## src/rtl/glitcbus_reg_bridge.sv

```systemverilog
// glitcbus_reg_bridge
// Register-access bridge that sits in the clk_i domain directly after the
// GLITC bus slave. It synchronises the slave's held wr/rd request levels,
// sends one single-cycle strobe to register bank A or bank B, and returns
// the read data to the slave with a 4-phase acknowledge. A timeout stops a
// dead bank from hanging the bus.
//
// Ports
//   clk_i, rst_n_i            clock (rising edge), synchronous active-low reset
//   gb_addr_i/gb_dat_i        slave address / write data (held with request)
//   gb_selA_i/gb_selB_i       bank selects
//   gb_wr_i/gb_rd_i           request levels (asynchronous to clk_i)
//   gb_dat_o/gb_ack_o         read data and 4-phase acknowledge to the slave
//   {a,b}_addr_o/_dat_o       bank address / write data, stable ISSUE..IDLE
//   {a,b}_wr_o/_rd_o          one-cycle bank strobes
//   {a,b}_dat_i/_ack_i        bank read data and completion
//   err_o/err_cnt_o           error pulse and saturating error count
module glitcbus_reg_bridge #(
    parameter int         SYNC_STAGES = 2,
    parameter int         TO_BITS     = 8,
    parameter int         TIMEOUT     = 200,
    parameter logic [7:0] ERR_DATA    = 8'hEE
) (
    input  logic        clk_i,
    input  logic        rst_n_i,
    input  logic [13:0] gb_addr_i,
    input  logic [7:0]  gb_dat_i,
    input  logic        gb_selA_i,
    input  logic        gb_selB_i,
    input  logic        gb_wr_i,
    input  logic        gb_rd_i,
    output logic [7:0]  gb_dat_o,
    output logic        gb_ack_o,
    output logic [13:0] a_addr_o,
    output logic [7:0]  a_dat_o,
    output logic        a_wr_o,
    output logic        a_rd_o,
    input  logic [7:0]  a_dat_i,
    input  logic        a_ack_i,
    output logic [13:0] b_addr_o,
    output logic [7:0]  b_dat_o,
    output logic        b_wr_o,
    output logic        b_rd_o,
    input  logic [7:0]  b_dat_i,
    input  logic        b_ack_i,
    output logic        err_o,
    output logic [7:0]  err_cnt_o
);

    typedef enum logic [1:0] {
        ST_IDLE  = 2'd0,
        ST_ISSUE = 2'd1,
        ST_WAIT  = 2'd2,
        ST_HOLD  = 2'd3
    } state_t;

    // The counter clears in ISSUE and the abort fires on the WAIT edge where it
    // would step to TIMEOUT, i.e. TIMEOUT+1 edges after the strobe.
    localparam logic [TO_BITS-1:0] TO_LAST = TO_BITS'(TIMEOUT - 1);
    localparam logic [TO_BITS-1:0] TO_ZERO = {TO_BITS{1'b0}};
    localparam logic [TO_BITS-1:0] TO_ONE  = {{(TO_BITS-1){1'b0}}, 1'b1};

    state_t                  state_r, state_nxt_s;
    logic [SYNC_STAGES-1:0]  wr_sync_r, rd_sync_r;
    logic                    wr_s, rd_s;
    logic [TO_BITS-1:0]      cnt_r, cnt_nxt_s;
    logic                    sel_b_r, sel_b_nxt_s;
    logic                    dir_rd_r, dir_rd_nxt_s;
    logic [7:0]              gb_dat_r, gb_dat_nxt_s;
    logic                    gb_ack_r, gb_ack_nxt_s;
    logic [13:0]             a_addr_r, a_addr_nxt_s, b_addr_r, b_addr_nxt_s;
    logic [7:0]              a_dat_r, a_dat_nxt_s, b_dat_r, b_dat_nxt_s;
    logic                    a_wr_r, a_wr_nxt_s, a_rd_r, a_rd_nxt_s;
    logic                    b_wr_r, b_wr_nxt_s, b_rd_r, b_rd_nxt_s;
    logic                    err_r, err_nxt_s;
    logic [7:0]              err_cnt_r, err_cnt_nxt_s;
    logic                    bank_ack_s;
    logic [7:0]              bank_dat_s;

    assign wr_s = wr_sync_r[SYNC_STAGES-1];
    assign rd_s = rd_sync_r[SYNC_STAGES-1];

    // Only the bank captured at request time may complete the transfer.
    assign bank_ack_s = sel_b_r ? b_ack_i : a_ack_i;
    assign bank_dat_s = sel_b_r ? b_dat_i : a_dat_i;

    // Request-level synchronisers.
    always_ff @(posedge clk_i) begin
        if (!rst_n_i) begin
            wr_sync_r <= {SYNC_STAGES{1'b0}};
            rd_sync_r <= {SYNC_STAGES{1'b0}};
        end else begin
            wr_sync_r <= {wr_sync_r[SYNC_STAGES-2:0], gb_wr_i};
            rd_sync_r <= {rd_sync_r[SYNC_STAGES-2:0], gb_rd_i};
        end
    end

    // Next-state and next-output logic; every output is registered below.
    always_comb begin
        state_nxt_s  = state_r;
        cnt_nxt_s    = cnt_r;
        sel_b_nxt_s  = sel_b_r;
        dir_rd_nxt_s = dir_rd_r;
        gb_dat_nxt_s = gb_dat_r;
        gb_ack_nxt_s = gb_ack_r;
        a_addr_nxt_s = a_addr_r;
        a_dat_nxt_s  = a_dat_r;
        b_addr_nxt_s = b_addr_r;
        b_dat_nxt_s  = b_dat_r;
        a_wr_nxt_s   = 1'b0;
        a_rd_nxt_s   = 1'b0;
        b_wr_nxt_s   = 1'b0;
        b_rd_nxt_s   = 1'b0;
        err_nxt_s    = 1'b0;
        case (state_r)
            ST_IDLE: begin
                if (wr_s | rd_s) begin
                    sel_b_nxt_s  = gb_selB_i;
                    dir_rd_nxt_s = rd_s;
                    if ((wr_s ^ rd_s) && (gb_selA_i ^ gb_selB_i)) begin
                        state_nxt_s = ST_ISSUE;
                        if (gb_selB_i) begin
                            b_addr_nxt_s = gb_addr_i;
                            b_dat_nxt_s  = gb_dat_i;
                            b_wr_nxt_s   = wr_s;
                            b_rd_nxt_s   = rd_s;
                        end else begin
                            a_addr_nxt_s = gb_addr_i;
                            a_dat_nxt_s  = gb_dat_i;
                            a_wr_nxt_s   = wr_s;
                            a_rd_nxt_s   = rd_s;
                        end
                    end else begin
                        // Ambiguous request: answer it with error data, touch no bank.
                        state_nxt_s  = ST_HOLD;
                        gb_ack_nxt_s = 1'b1;
                        gb_dat_nxt_s = ERR_DATA;
                        err_nxt_s    = 1'b1;
                    end
                end else begin
                    state_nxt_s = ST_IDLE;
                end
            end
            ST_ISSUE: begin
                cnt_nxt_s = TO_ZERO;
                if (bank_ack_s) begin
                    state_nxt_s  = ST_HOLD;
                    gb_ack_nxt_s = 1'b1;
                    gb_dat_nxt_s = dir_rd_r ? bank_dat_s : 8'h00;
                end else begin
                    state_nxt_s = ST_WAIT;
                end
            end
            ST_WAIT: begin
                if (bank_ack_s) begin
                    state_nxt_s  = ST_HOLD;
                    gb_ack_nxt_s = 1'b1;
                    gb_dat_nxt_s = dir_rd_r ? bank_dat_s : 8'h00;
                end else if (cnt_r == TO_LAST) begin
                    state_nxt_s  = ST_HOLD;
                    gb_ack_nxt_s = 1'b1;
                    gb_dat_nxt_s = ERR_DATA;
                    err_nxt_s    = 1'b1;
                end else begin
                    cnt_nxt_s = cnt_r + TO_ONE;
                end
            end
            ST_HOLD: begin
                if (!wr_s && !rd_s) begin
                    state_nxt_s  = ST_IDLE;
                    gb_ack_nxt_s = 1'b0;
                    gb_dat_nxt_s = 8'h00;
                    a_addr_nxt_s = 14'h0000;
                    a_dat_nxt_s  = 8'h00;
                    b_addr_nxt_s = 14'h0000;
                    b_dat_nxt_s  = 8'h00;
                end else begin
                    state_nxt_s = ST_HOLD;
                end
            end
            default: begin
                state_nxt_s = ST_IDLE;
            end
        endcase
        err_cnt_nxt_s = (err_nxt_s && (err_cnt_r != 8'hFF)) ? (err_cnt_r + 8'h01) : err_cnt_r;
    end

    // State and output registers.
    always_ff @(posedge clk_i) begin
        if (!rst_n_i) begin
            state_r   <= ST_IDLE;
            cnt_r     <= TO_ZERO;
            sel_b_r   <= 1'b0;
            dir_rd_r  <= 1'b0;
            gb_dat_r  <= 8'h00;
            gb_ack_r  <= 1'b0;
            a_addr_r  <= 14'h0000;
            a_dat_r   <= 8'h00;
            b_addr_r  <= 14'h0000;
            b_dat_r   <= 8'h00;
            a_wr_r    <= 1'b0;
            a_rd_r    <= 1'b0;
            b_wr_r    <= 1'b0;
            b_rd_r    <= 1'b0;
            err_r     <= 1'b0;
            err_cnt_r <= 8'h00;
        end else begin
            state_r   <= state_nxt_s;
            cnt_r     <= cnt_nxt_s;
            sel_b_r   <= sel_b_nxt_s;
            dir_rd_r  <= dir_rd_nxt_s;
            gb_dat_r  <= gb_dat_nxt_s;
            gb_ack_r  <= gb_ack_nxt_s;
            a_addr_r  <= a_addr_nxt_s;
            a_dat_r   <= a_dat_nxt_s;
            b_addr_r  <= b_addr_nxt_s;
            b_dat_r   <= b_dat_nxt_s;
            a_wr_r    <= a_wr_nxt_s;
            a_rd_r    <= a_rd_nxt_s;
            b_wr_r    <= b_wr_nxt_s;
            b_rd_r    <= b_rd_nxt_s;
            err_r     <= err_nxt_s;
            err_cnt_r <= err_cnt_nxt_s;
        end
    end

    assign gb_dat_o  = gb_dat_r;
    assign gb_ack_o  = gb_ack_r;
    assign a_addr_o  = a_addr_r;
    assign a_dat_o   = a_dat_r;
    assign a_wr_o    = a_wr_r;
    assign a_rd_o    = a_rd_r;
    assign b_addr_o  = b_addr_r;
    assign b_dat_o   = b_dat_r;
    assign b_wr_o    = b_wr_r;
    assign b_rd_o    = b_rd_r;
    assign err_o     = err_r;
    assign err_cnt_o = err_cnt_r;

endmodule

```

## config.mk

```make
export PLATFORM = ihp-sg13g2
export DESIGN_NAME = glitcbus_reg_bridge
export DESIGN_NICKNAME = d
export VERILOG_FILES = /design/src/rtl/glitcbus_reg_bridge.sv
export SDC_FILE = /design/constraint.sdc
export NUM_CORES = 1
export LEC_CHECK = 0
export ABC_AREA = 1
export BUFFER_PORTS_ARGS = -buffer_cell sg13g2_buf_4
export CAP_MARGIN = 0
export CORE_MARGIN = 24
export CORE_UTILIZATION = 54
export DETAILED_ROUTE_END_ITERATION = 12
export PLACE_DENSITY = 0.82
export SETUP_SLACK_MARGIN = 0.15
export SLEW_MARGIN = 0
export SYNTH_ARGS = -nofsm -noshare
export SYNTH_HDL_FRONTEND = slang
export SYNTH_SLANG_ARGS = --single-unit
```

## constraint.sdc

```tcl
create_clock -name clk_i -period 1.2 [get_ports clk_i]
set_input_delay 0.06 -clock clk_i [delete_from_list [all_inputs] [get_ports clk_i]]
set_output_delay 0.06 -clock clk_i [all_outputs]
set_load 0.01 [all_outputs]
```

## ihp-sg13g2_excerpts/config.mk

```make
# Excerpt of ihp-sg13g2/config.mk
# A value set with ?= is a default, which the design's own settings replace.
export DONT_USE_CELLS += \
sg13g2_lgcp_1 \
sg13g2_sighold \
sg13g2_slgcp_1 \
sg13g2_dfrbp_2
export IO_PLACER_V ?= Metal2
export IO_PLACER_H ?= Metal3
export MIN_ROUTING_LAYER    ?= Metal2
export MAX_ROUTING_LAYER    ?= Metal5
```

## ihp-sg13g2_excerpts/tech.lef

```lef
# Excerpt of ihp-sg13g2/lef/sg13g2_tech.lef
LAYER Metal1
  TYPE ROUTING ;
  DIRECTION HORIZONTAL ;
  PITCH 0.42 ;
  WIDTH 0.16 ;
END Metal1
LAYER Metal2
  TYPE ROUTING ;
  DIRECTION VERTICAL ;
  PITCH 0.48 ;
  WIDTH 0.20 ;
END Metal2
LAYER Metal3
  TYPE ROUTING ;
  DIRECTION HORIZONTAL ;
  PITCH 0.42 ;
  WIDTH 0.20 ;
END Metal3
LAYER Metal4
  TYPE ROUTING ;
  DIRECTION VERTICAL ;
  PITCH 0.48 ;
  WIDTH 0.20 ;
END Metal4
LAYER Metal5
  TYPE ROUTING ;
  DIRECTION HORIZONTAL ;
  PITCH 0.42 ;
  WIDTH 0.20 ;
END Metal5
# Excerpt of ihp-sg13g2/lef/sg13g2_stdcell.lef
SITE CoreSite
  CLASS CORE ;
  SIZE 0.48 BY 3.78 ;
END CoreSite
```

## ihp-sg13g2_excerpts/setRC.tcl

```tcl
# Excerpt of ihp-sg13g2/setRC.tcl
# Resistance in kohm and capacitance in pF, per um of wire. Final timing uses extracted values instead.
set_layer_rc -layer Metal2 -resistance 2.53519E-03 -capacitance 1.69121E-04
set_layer_rc -layer Metal3 -resistance 1.54329E-03 -capacitance 1.82832E-04
set_layer_rc -layer Metal4 -resistance 6.31424E-04 -capacitance 1.66454E-04
set_layer_rc -layer Metal5 -resistance 6.84051E-04 -capacitance 8.57431E-05
set_wire_rc -signal -resistance 2.07259E-03 -capacitance 1.73072E-04
set_wire_rc -clock -resistance 2.48603E-03 -capacitance 1.44812E-04
```

## ihp-sg13g2_excerpts/cells.lib

```liberty
/* An excerpt, not the whole library; the values are those that the flow read. It holds, for a
   selection of cell families, the type with the most total area after synthesis. Some cells of the
   worst setup path after layout are included. Delay tables are given for some arcs of that path,
   cut to the rows and columns near its slews and loads. The other tables are samples, cut to their
   first index points. Other cells, attributes and tables are omitted. */
/* ihp-sg13g2/lib/sg13g2_stdcell_typ_1p20V_25C.lib */
library (sg13g2_stdcell_typ_1p20V_25C) {
  delay_model : table_lookup;
  capacitive_load_unit (1,pf);
  leakage_power_unit : "1pW";
  time_unit : "1ns";
  voltage_unit : "1V";
  input_threshold_pct_fall : 50;
  input_threshold_pct_rise : 50;
  nom_temperature : 25;
  nom_voltage : 1.2;
  output_threshold_pct_fall : 50;
  output_threshold_pct_rise : 50;
  slew_lower_threshold_pct_fall : 20;
  slew_lower_threshold_pct_rise : 20;
  slew_upper_threshold_pct_fall : 80;
  slew_upper_threshold_pct_rise : 80;
  operating_conditions (sg13g2_stdcell_typ_1p20V_25C) {
    process : 1;
    temperature : 25;
    voltage : 1.2;
  }
  power_lut_template (POWER_7x7ds1) {
    variable_1 : input_transition_time;
    variable_2 : total_output_net_capacitance;
  }
  lu_table_template (TIMING_DELAY_7x7ds1) {
    variable_1 : input_net_transition;
    variable_2 : total_output_net_capacitance;
  }
  power_lut_template (passive_POWER_7x1ds1) {
    variable_1 : input_transition_time;
  }
  cell (sg13g2_a21oi_1) {
    area : 9.072;
    cell_leakage_power : 114.477;
    pin (Y) {
      direction : "output";
      function : "!((A1*A2)+B1)";
      internal_power () {
        related_pin : "B1";
        rise_power (POWER_7x7ds1) {
          index_1 ("0.0186, 0.0966");
          index_2 ("0.001, 0.0234");
          values ( \
            "0.00220478, 0.00264468", \
            "0.00214634, 0.00240001" \
          );
        }
      }
    }
    pin (A1) {
      direction : "input";
      capacitance : 0.00301392;
    }
    pin (A2) {
      direction : "input";
      capacitance : 0.00304949;
    }
    pin (B1) {
      direction : "input";
      capacitance : 0.00287829;
    }
  }
  cell (sg13g2_buf_8) {
    area : 23.5872;
    pin (X) {
      direction : "output";
      function : "A";
      timing () {
        related_pin : "A";
        timing_sense : positive_unate;
        timing_type : combinational;
        cell_rise (TIMING_DELAY_7x7ds1) {
          index_1 ("0.0186, 0.0966");
          index_2 ("0.001, 0.1872, 0.312");
          values ( \
            "0.0558704, 0.128711, 0.172578", \
            "0.0936785, 0.167695, 0.211413" \
          );
        }
      }
    }
    pin (A) {
      direction : "input";
      capacitance : 0.00856578;
    }
  }
  cell (sg13g2_dfrbpq_1) {
    area : 48.9888;
    cell_leakage_power : 510.516;
    pin (Q) {
      direction : "output";
      function : "IQ";
    }
    pin (CLK) {
      direction : "input";
      capacitance : 0.00276968;
      internal_power () {
        rise_power (passive_POWER_7x1ds1) {
          index_1 ("0.0186, 0.0966, 0.174");
          values ( \
            "0.0110468, 0.0106605, 0.0106869" \
          );
        }
      }
    }
    pin (D) {
      direction : "input";
      capacitance : 0.00141962;
    }
    pin (RESET_B) {
      direction : "input";
      capacitance : 0.00508666;
    }
    ff (IQ,IQN) {
      clear : "RESET_B'";
      clocked_on : "CLK";
      next_state : "D";
    }
  }
  cell (sg13g2_dfrbpq_2) {
    area : 50.8032;
    pin (Q) {
      direction : "output";
      function : "IQ";
      timing () {
        related_pin : "CLK";
        timing_sense : non_unate;
        timing_type : rising_edge;
        cell_fall (TIMING_DELAY_7x7ds1) {
          index_1 ("0.0186, 0.0966");
          index_2 ("0.001, 0.0468");
          values ( \
            "0.166796, 0.229169", \
            "0.204373, 0.266674" \
          );
        }
      }
    }
    pin (CLK) {
      direction : "input";
      capacitance : 0.00277906;
    }
    pin (D) {
      direction : "input";
      capacitance : 0.00142328;
    }
    pin (RESET_B) {
      direction : "input";
      capacitance : 0.00513072;
    }
    ff (IQ,IQN) {
      clear : "RESET_B'";
      clocked_on : "CLK";
      next_state : "D";
    }
  }
  cell (sg13g2_inv_1) {
    area : 5.4432;
    pin (Y) {
      direction : "output";
      function : "!(A)";
      timing () {
        related_pin : "A";
        timing_sense : negative_unate;
        timing_type : combinational;
        cell_rise (TIMING_DELAY_7x7ds1) {
          index_1 ("0.0186, 0.0966");
          index_2 ("0.001, 0.0234");
          values ( \
            "0.0205647, 0.0848969", \
            "0.0398334, 0.127379" \
          );
        }
      }
    }
    pin (A) {
      direction : "input";
      capacitance : 0.00286745;
    }
  }
  cell (sg13g2_nand2_1) {
    area : 7.2576;
    cell_leakage_power : 81.2456;
    pin (Y) {
      direction : "output";
      function : "!(A*B)";
      timing () {
        related_pin : "A";
        timing_sense : negative_unate;
        timing_type : combinational;
        cell_fall (TIMING_DELAY_7x7ds1) {
          index_1 ("0.0186, 0.0966");
          index_2 ("0.001, 0.0234");
          values ( \
            "0.0301493, 0.124142", \
            "0.0529312, 0.165599" \
          );
        }
      }
    }
    pin (A) {
      direction : "input";
      capacitance : 0.00288593;
    }
    pin (B) {
      direction : "input";
      capacitance : 0.00297812;
    }
  }
  cell (sg13g2_nor2_1) {
    area : 7.2576;
    cell_leakage_power : 82.9235;
    pin (Y) {
      direction : "output";
      function : "!(A+B)";
    }
    pin (A) {
      direction : "input";
      capacitance : 0.00304068;
    }
    pin (B) {
      direction : "input";
      capacitance : 0.00291906;
    }
  }
  cell (sg13g2_nor3_1) {
    area : 9.072;
    pin (Y) {
      direction : "output";
      function : "!(A+B+C)";
      timing () {
        related_pin : "C";
        timing_sense : negative_unate;
        timing_type : combinational;
        cell_rise (TIMING_DELAY_7x7ds1) {
          index_1 ("0.0186, 0.0966");
          index_2 ("0.001, 0.0234, 0.039");
          values ( \
            "0.05497, 0.255903, 0.392517", \
            "0.079928, 0.28532, 0.42247" \
          );
        }
      }
    }
    pin (A) {
      direction : "input";
      capacitance : 0.00301098;
    }
    pin (B) {
      direction : "input";
      capacitance : 0.00302226;
    }
    pin (C) {
      direction : "input";
      capacitance : 0.00289876;
    }
  }
  cell (sg13g2_o21ai_1) {
    area : 9.072;
    pin (Y) {
      direction : "output";
      function : "!((A1+A2)*B1)";
      timing () {
        related_pin : "A2";
        timing_sense : negative_unate;
        timing_type : combinational;
        cell_rise (TIMING_DELAY_7x7ds1) {
          index_1 ("0.0186, 0.0966");
          index_2 ("0.001, 0.0234");
          values ( \
            "0.0584838, 0.216364", \
            "0.0878974, 0.251992" \
          );
        }
      }
    }
    pin (A1) {
      direction : "input";
      capacitance : 0.00337155;
    }
    pin (A2) {
      direction : "input";
      capacitance : 0.0033406;
    }
    pin (B1) {
      direction : "input";
      capacitance : 0.00320963;
    }
  }
}
```

The excerpt's cells in the synthesized netlist --
Instances and area:
- dfrbpq_1 | count 82, total area 4017.1 um^2
- a21oi_1 | count 64, total area 580.6 um^2
- nand2_1 | count 76, total area 551.6 um^2
- nor2_1 | count 52, total area 377.4 um^2
- nor3_1 | count 39, total area 353.8 um^2
- o21ai_1 | count 24, total area 217.7 um^2
- inv_1 | count 37, total area 201.4 um^2
- buf_8 | count 3, total area 70.8 um^2
- types not in the excerpt (17) | count 107, total area 1045.0 um^2
- all cells | count 484, total area 7415.4 um^2

Cell delays on the worst setup path of the routed design --
Extracted parasitics: loads include the wires, and delays are computed at the effective capacitance, not at the whole load.
Start of the path: kind register to register, launch clock arrival 0.3381 ns
Arc by arc:
- dfrbpq_2 | timing arc CLK to Q, edge in and out rise to fall, input wire delay 0.0000 ns, input slew 0.0382 ns, fanout 3, load capacitance 0.0187 pF, arc delay 0.2003 ns
- inv_1 | timing arc A to Y, edge in and out fall to rise, input wire delay 0.0002 ns, input slew 0.0413 ns, fanout 3, load capacitance 0.0185 pF, arc delay 0.0816 ns
- nand2_1 | timing arc A to Y, edge in and out rise to fall, input wire delay 0.0001 ns, input slew 0.0843 ns, fanout 2, load capacitance 0.0135 pF, arc delay 0.1103 ns
- o21ai_1 | timing arc A2 to Y, edge in and out fall to rise, input wire delay 0.0002 ns, input slew 0.0947 ns, fanout 1, load capacitance 0.0125 pF, arc delay 0.1712 ns
- nand2_2 | timing arc B to Y, edge in and out rise to fall, input wire delay 0.0003 ns, input slew 0.1581 ns, fanout 2, load capacitance 0.0237 pF, arc delay 0.1307 ns
- inv_4 | timing arc A to Y, edge in and out fall to rise, input wire delay 0.0005 ns, input slew 0.0943 ns, fanout 8, load capacitance 0.0518 pF, arc delay 0.0818 ns
- buf_8 | timing arc A to X, edge in and out rise to rise, input wire delay 0.0011 ns, input slew 0.0720 ns, fanout 7, load capacitance 0.0393 pF, arc delay 0.0966 ns
- nor2_1 | timing arc B to Y, edge in and out rise to fall, input wire delay 0.0004 ns, input slew 0.0339 ns, fanout 1, load capacitance 0.0079 pF, arc delay 0.0434 ns
- nor3_1 | timing arc C to Y, edge in and out fall to rise, input wire delay 0.0001 ns, input slew 0.0447 ns, fanout 1, load capacitance 0.0135 pF, arc delay 0.1764 ns
End of the path: arrival 1.4336 ns, required time 1.3690 ns, slack -0.0646 ns

==> metrics.md <==
| Metric | Value |
|---|---|
| Tightest Hold Check Type | `input pin to register` |
| PwrDens | `roughly 750 mW/mm2` |
| Final WL | `roughly 25 mm` |
| Fmax achieved | `0.791 GHz` |
| Most common cell in the synthesized netlist | `dfrbpq_1` |
| Clock tree buffer depth | `2` |
| Worst setup EP type | `register` |
| Share of the synthesized area in the top cell type | `~54%` |
| Largest net degree at the start of global routing | `17` |
| Input/output buffers | `approximately 110` |
| Clock sink count | `slightly above 80` |
| # IOs | `roughly 110` |
| Via count | `~5000` |
| CORE AREA | `about 0.013 mm2` |
| Power Total | `8.86 mW` |
| CTS clk-pin slew, worst paths | `about 0.04 ns` |
| Routed Antenna Nets | `0` |
| First-pass detailed-route iteration total | `5` |
| WHS | `around 0.026 ns` |
| Run status | `complete, but fails checks` |
| Worst Clk Skew | `approximately 0.0087 ns` |
| Period utilization | `105%` |
| WP data required | `around 1.4 ns` |
| Initial Util | `~56%` |
| Post-synthesis average cell area | `roughly 15 um2` |
| Number of diodes | `0` |
| Die Area | `approximately 0.027 mm2` |
| DR WL/cell | `~31 um` |
| Minimum clock period | `approximately 1.3 ns` |
| Slew Viols, Final | `0` |
| Failing checks | `max-fanout violations, negative setup slack` |
| Via density | `roughly 6.4` |
| Max VDD drop | `between 0.01 and 0.015 V` |
| CTS Buf Count | `17` |
| Mapped cell area | `0.00742 mm2` |
| Mapped Cells | `~480` |
| Initial antenna violation count | `0` |
| Hold Fails Final Rpt | `0` |
| Pleak | `223 nW` |
| Die extent in y | `around 170 um` |
| Max-cap violations | `0` |
| FF/Latch Area | `a little over 0.004 mm2` |
| GRT Overall Usage | `about a tenth` |
| Top_reg_cell synth | `dfrbpq_1` |
| CTS root buf | `buf_4` |
| Die width | `165 um` |
| Critical path class | `register to register` |
| Fill cells | `approximately 350` |
| Worst Setup Slack, final | `-0.0646 ns` |
| #FFs+latches synth | `82` |
| Grt total ovfl | `0` |
| CP arrival | `approximately 1.4 ns` |
| Max-fanout violation count | `1` |
| Unrepaired setup endpoints after global routing | `true` |
| Cell Rows | `30` |
| Critical Path Start Type | `register` |
| Worst-Margin Slew | `0.222 ns` |
| Final HPWL from detailed placement | `13.7 mm` |
| Distinct cells, synth | `25` |
| Synth area leader | `dfrbpq_1` |
| Worst-Skew Late Latency | `roughly 0.34 ns` |
| Top cells by area, synth | `dfrbpq_1 (54%), a21oi_1 (7.8%), nand2_1 (7.4%), nor2_1 (5.1%), nor3_1 (4.8%)` |
| DRC Markers | `0` |
| Area Growth Syn to Fin | `58.8%` |
| First DRT Iteration DRCs | `roughly 500` |
| Commonest cells post-synth | `dfrbpq_1 (82), nand2_1 (76), a21oi_1 (64)` |
| Seq/Total Area, Yosys | `54.2%` |
| Slew HR | `between 90% and 100%` |
| Area occupied by multi-input gates | `between 0.003 and 0.004 mm2` |
| Tapcells | `0` |
| Final nets | `roughly 840` |
| RePlAce Congestion | `around 0.52` |
| First-pass GRT wire length | `~30 mm` |
| H-tree Lvls | `4` |
| Worst-path fanout max | `8` |
| TritonCTS clock tree | `built` |
| YS warnings | `1` |
| Share of cells above drive strength 1 | `a little over a third` |
| Number of global-route vias before repair | `between 4000 and 5000` |
| Setup Viol. Count Final | `15` |
| Final setup TNS | `-0.322 ns` |
-- worst paths after layout --
kind | from | end | slack (ns) | depth (start not counted)
max reg2reg | state_r[1] | b_dat_o[7] | -0.06 | 8
min reg2reg | rd_sync_r[0] | rd_sync_r[1] | 0.28 | 2
min | gb_dat_i[1] | b_dat_o[1] | 0.03 | 4
max | state_r[1] | b_dat_o[7] | -0.06 | 8
-- flip-flops by register name, summed over array words and instances, names as in the netlist, 2 cells and up --
name / count
wr_sync_r: 2
gb_dat_o: 8
err_cnt_o: 8
a_dat_o: 8
b_addr_o: 14
state_r: 2
a_addr_o: 14
cnt_r: 8
b_dat_o: 8
rd_sync_r: 2
-- power breakdown --
group	switching [mW]	internal [mW]	total, mW
clock network	0.847	1.04	1.89
logic	1.30	1.23	2.53
registers	0.193	4.25	4.44
-- what timing repair did --
action / 4_1_cts / 5_1_grt
pin swaps: 15 / 31
setup buffers: 24 / 28
hold buffers: 18 / 1
resized for setup: 59 / 90
endpoints found under the setup margin: 63 / 66
endpoints found under the hold margin: 39 / 1
-- layout by cell type (no fill, tap or decap), types with 12 or more instances in the layout --
cell type / count
o21ai_1: 24
nand2_1: 51
dlygate4sd3_1: 19
inv_1: 47
buf_1: 67
a21oi_1: 39
dfrbpq_1: 70
buf_2: 15
nor3_1: 24
nand2b_1: 13
tiehi: 82
nand2_2: 30
dfrbpq_2: 12
buf_8: 31
nor2_1: 45
nand3_1: 21
nor3_2: 15
buf_4: 120
a21oi_2: 30
-- metrics by stage --
step	worst slack (ns)	cell area (um2)	instances	util (%)
after floorplan	0.160	8010	565	-
after global placement	0.0888	9830	706	74.0
after detailed placement	0.0210	9830	706	74.0
after CTS	0.0995	11100	779	83.3
after global routing	-0.110	11800	808	88.7
final	-0.0646	11800	808	88.7
-- critical path: stages, from the launching register on --
cell,delay [ns]
dfrbpq_2,0.20
inv_1,0.08
nand2_1,0.11
o21ai_1,0.17
nand2_2,0.13
inv_4,0.08
buf_8,0.10
nor2_1,0.04
nor3_1,0.18
-- metal layers --
metal	routed length, um	global-route usage (%)	vias to the layer above
Metal3	8970	12.9	481
Metal4	3310	0.725	4
Metal1	-	-	2198
Metal2	13100	27.3	2448
Metal5	13	0	-
-- cell type report --
class                           instances  area share [%]
Timing Repair Buffer                  238            26.7
Inverter                               44            2.36
Sequential cell                        82            34.3
Multi-Input combinational cell        331            27.6
Tie cell                               82            5.05
Clock inverter                         14           0.647
Clock buffer                           17            3.33
-- cell families (layout without fill, tap and decap cells) --
kind of cell | Yosys count | count (layout) | share of synthesized area [%]
flops | 82 | 82 | 54.2
simple gates | 230 | 230 | 25.3
buf+inv | 70 | 313 | 7.17
other cells | 1 | 82 | 0.0979
xor+xnor | 6 | 6 | 1.17
compound gates | 95 | 95 | 12.0
Note: power is estimated with default switching activity, not from simulation.
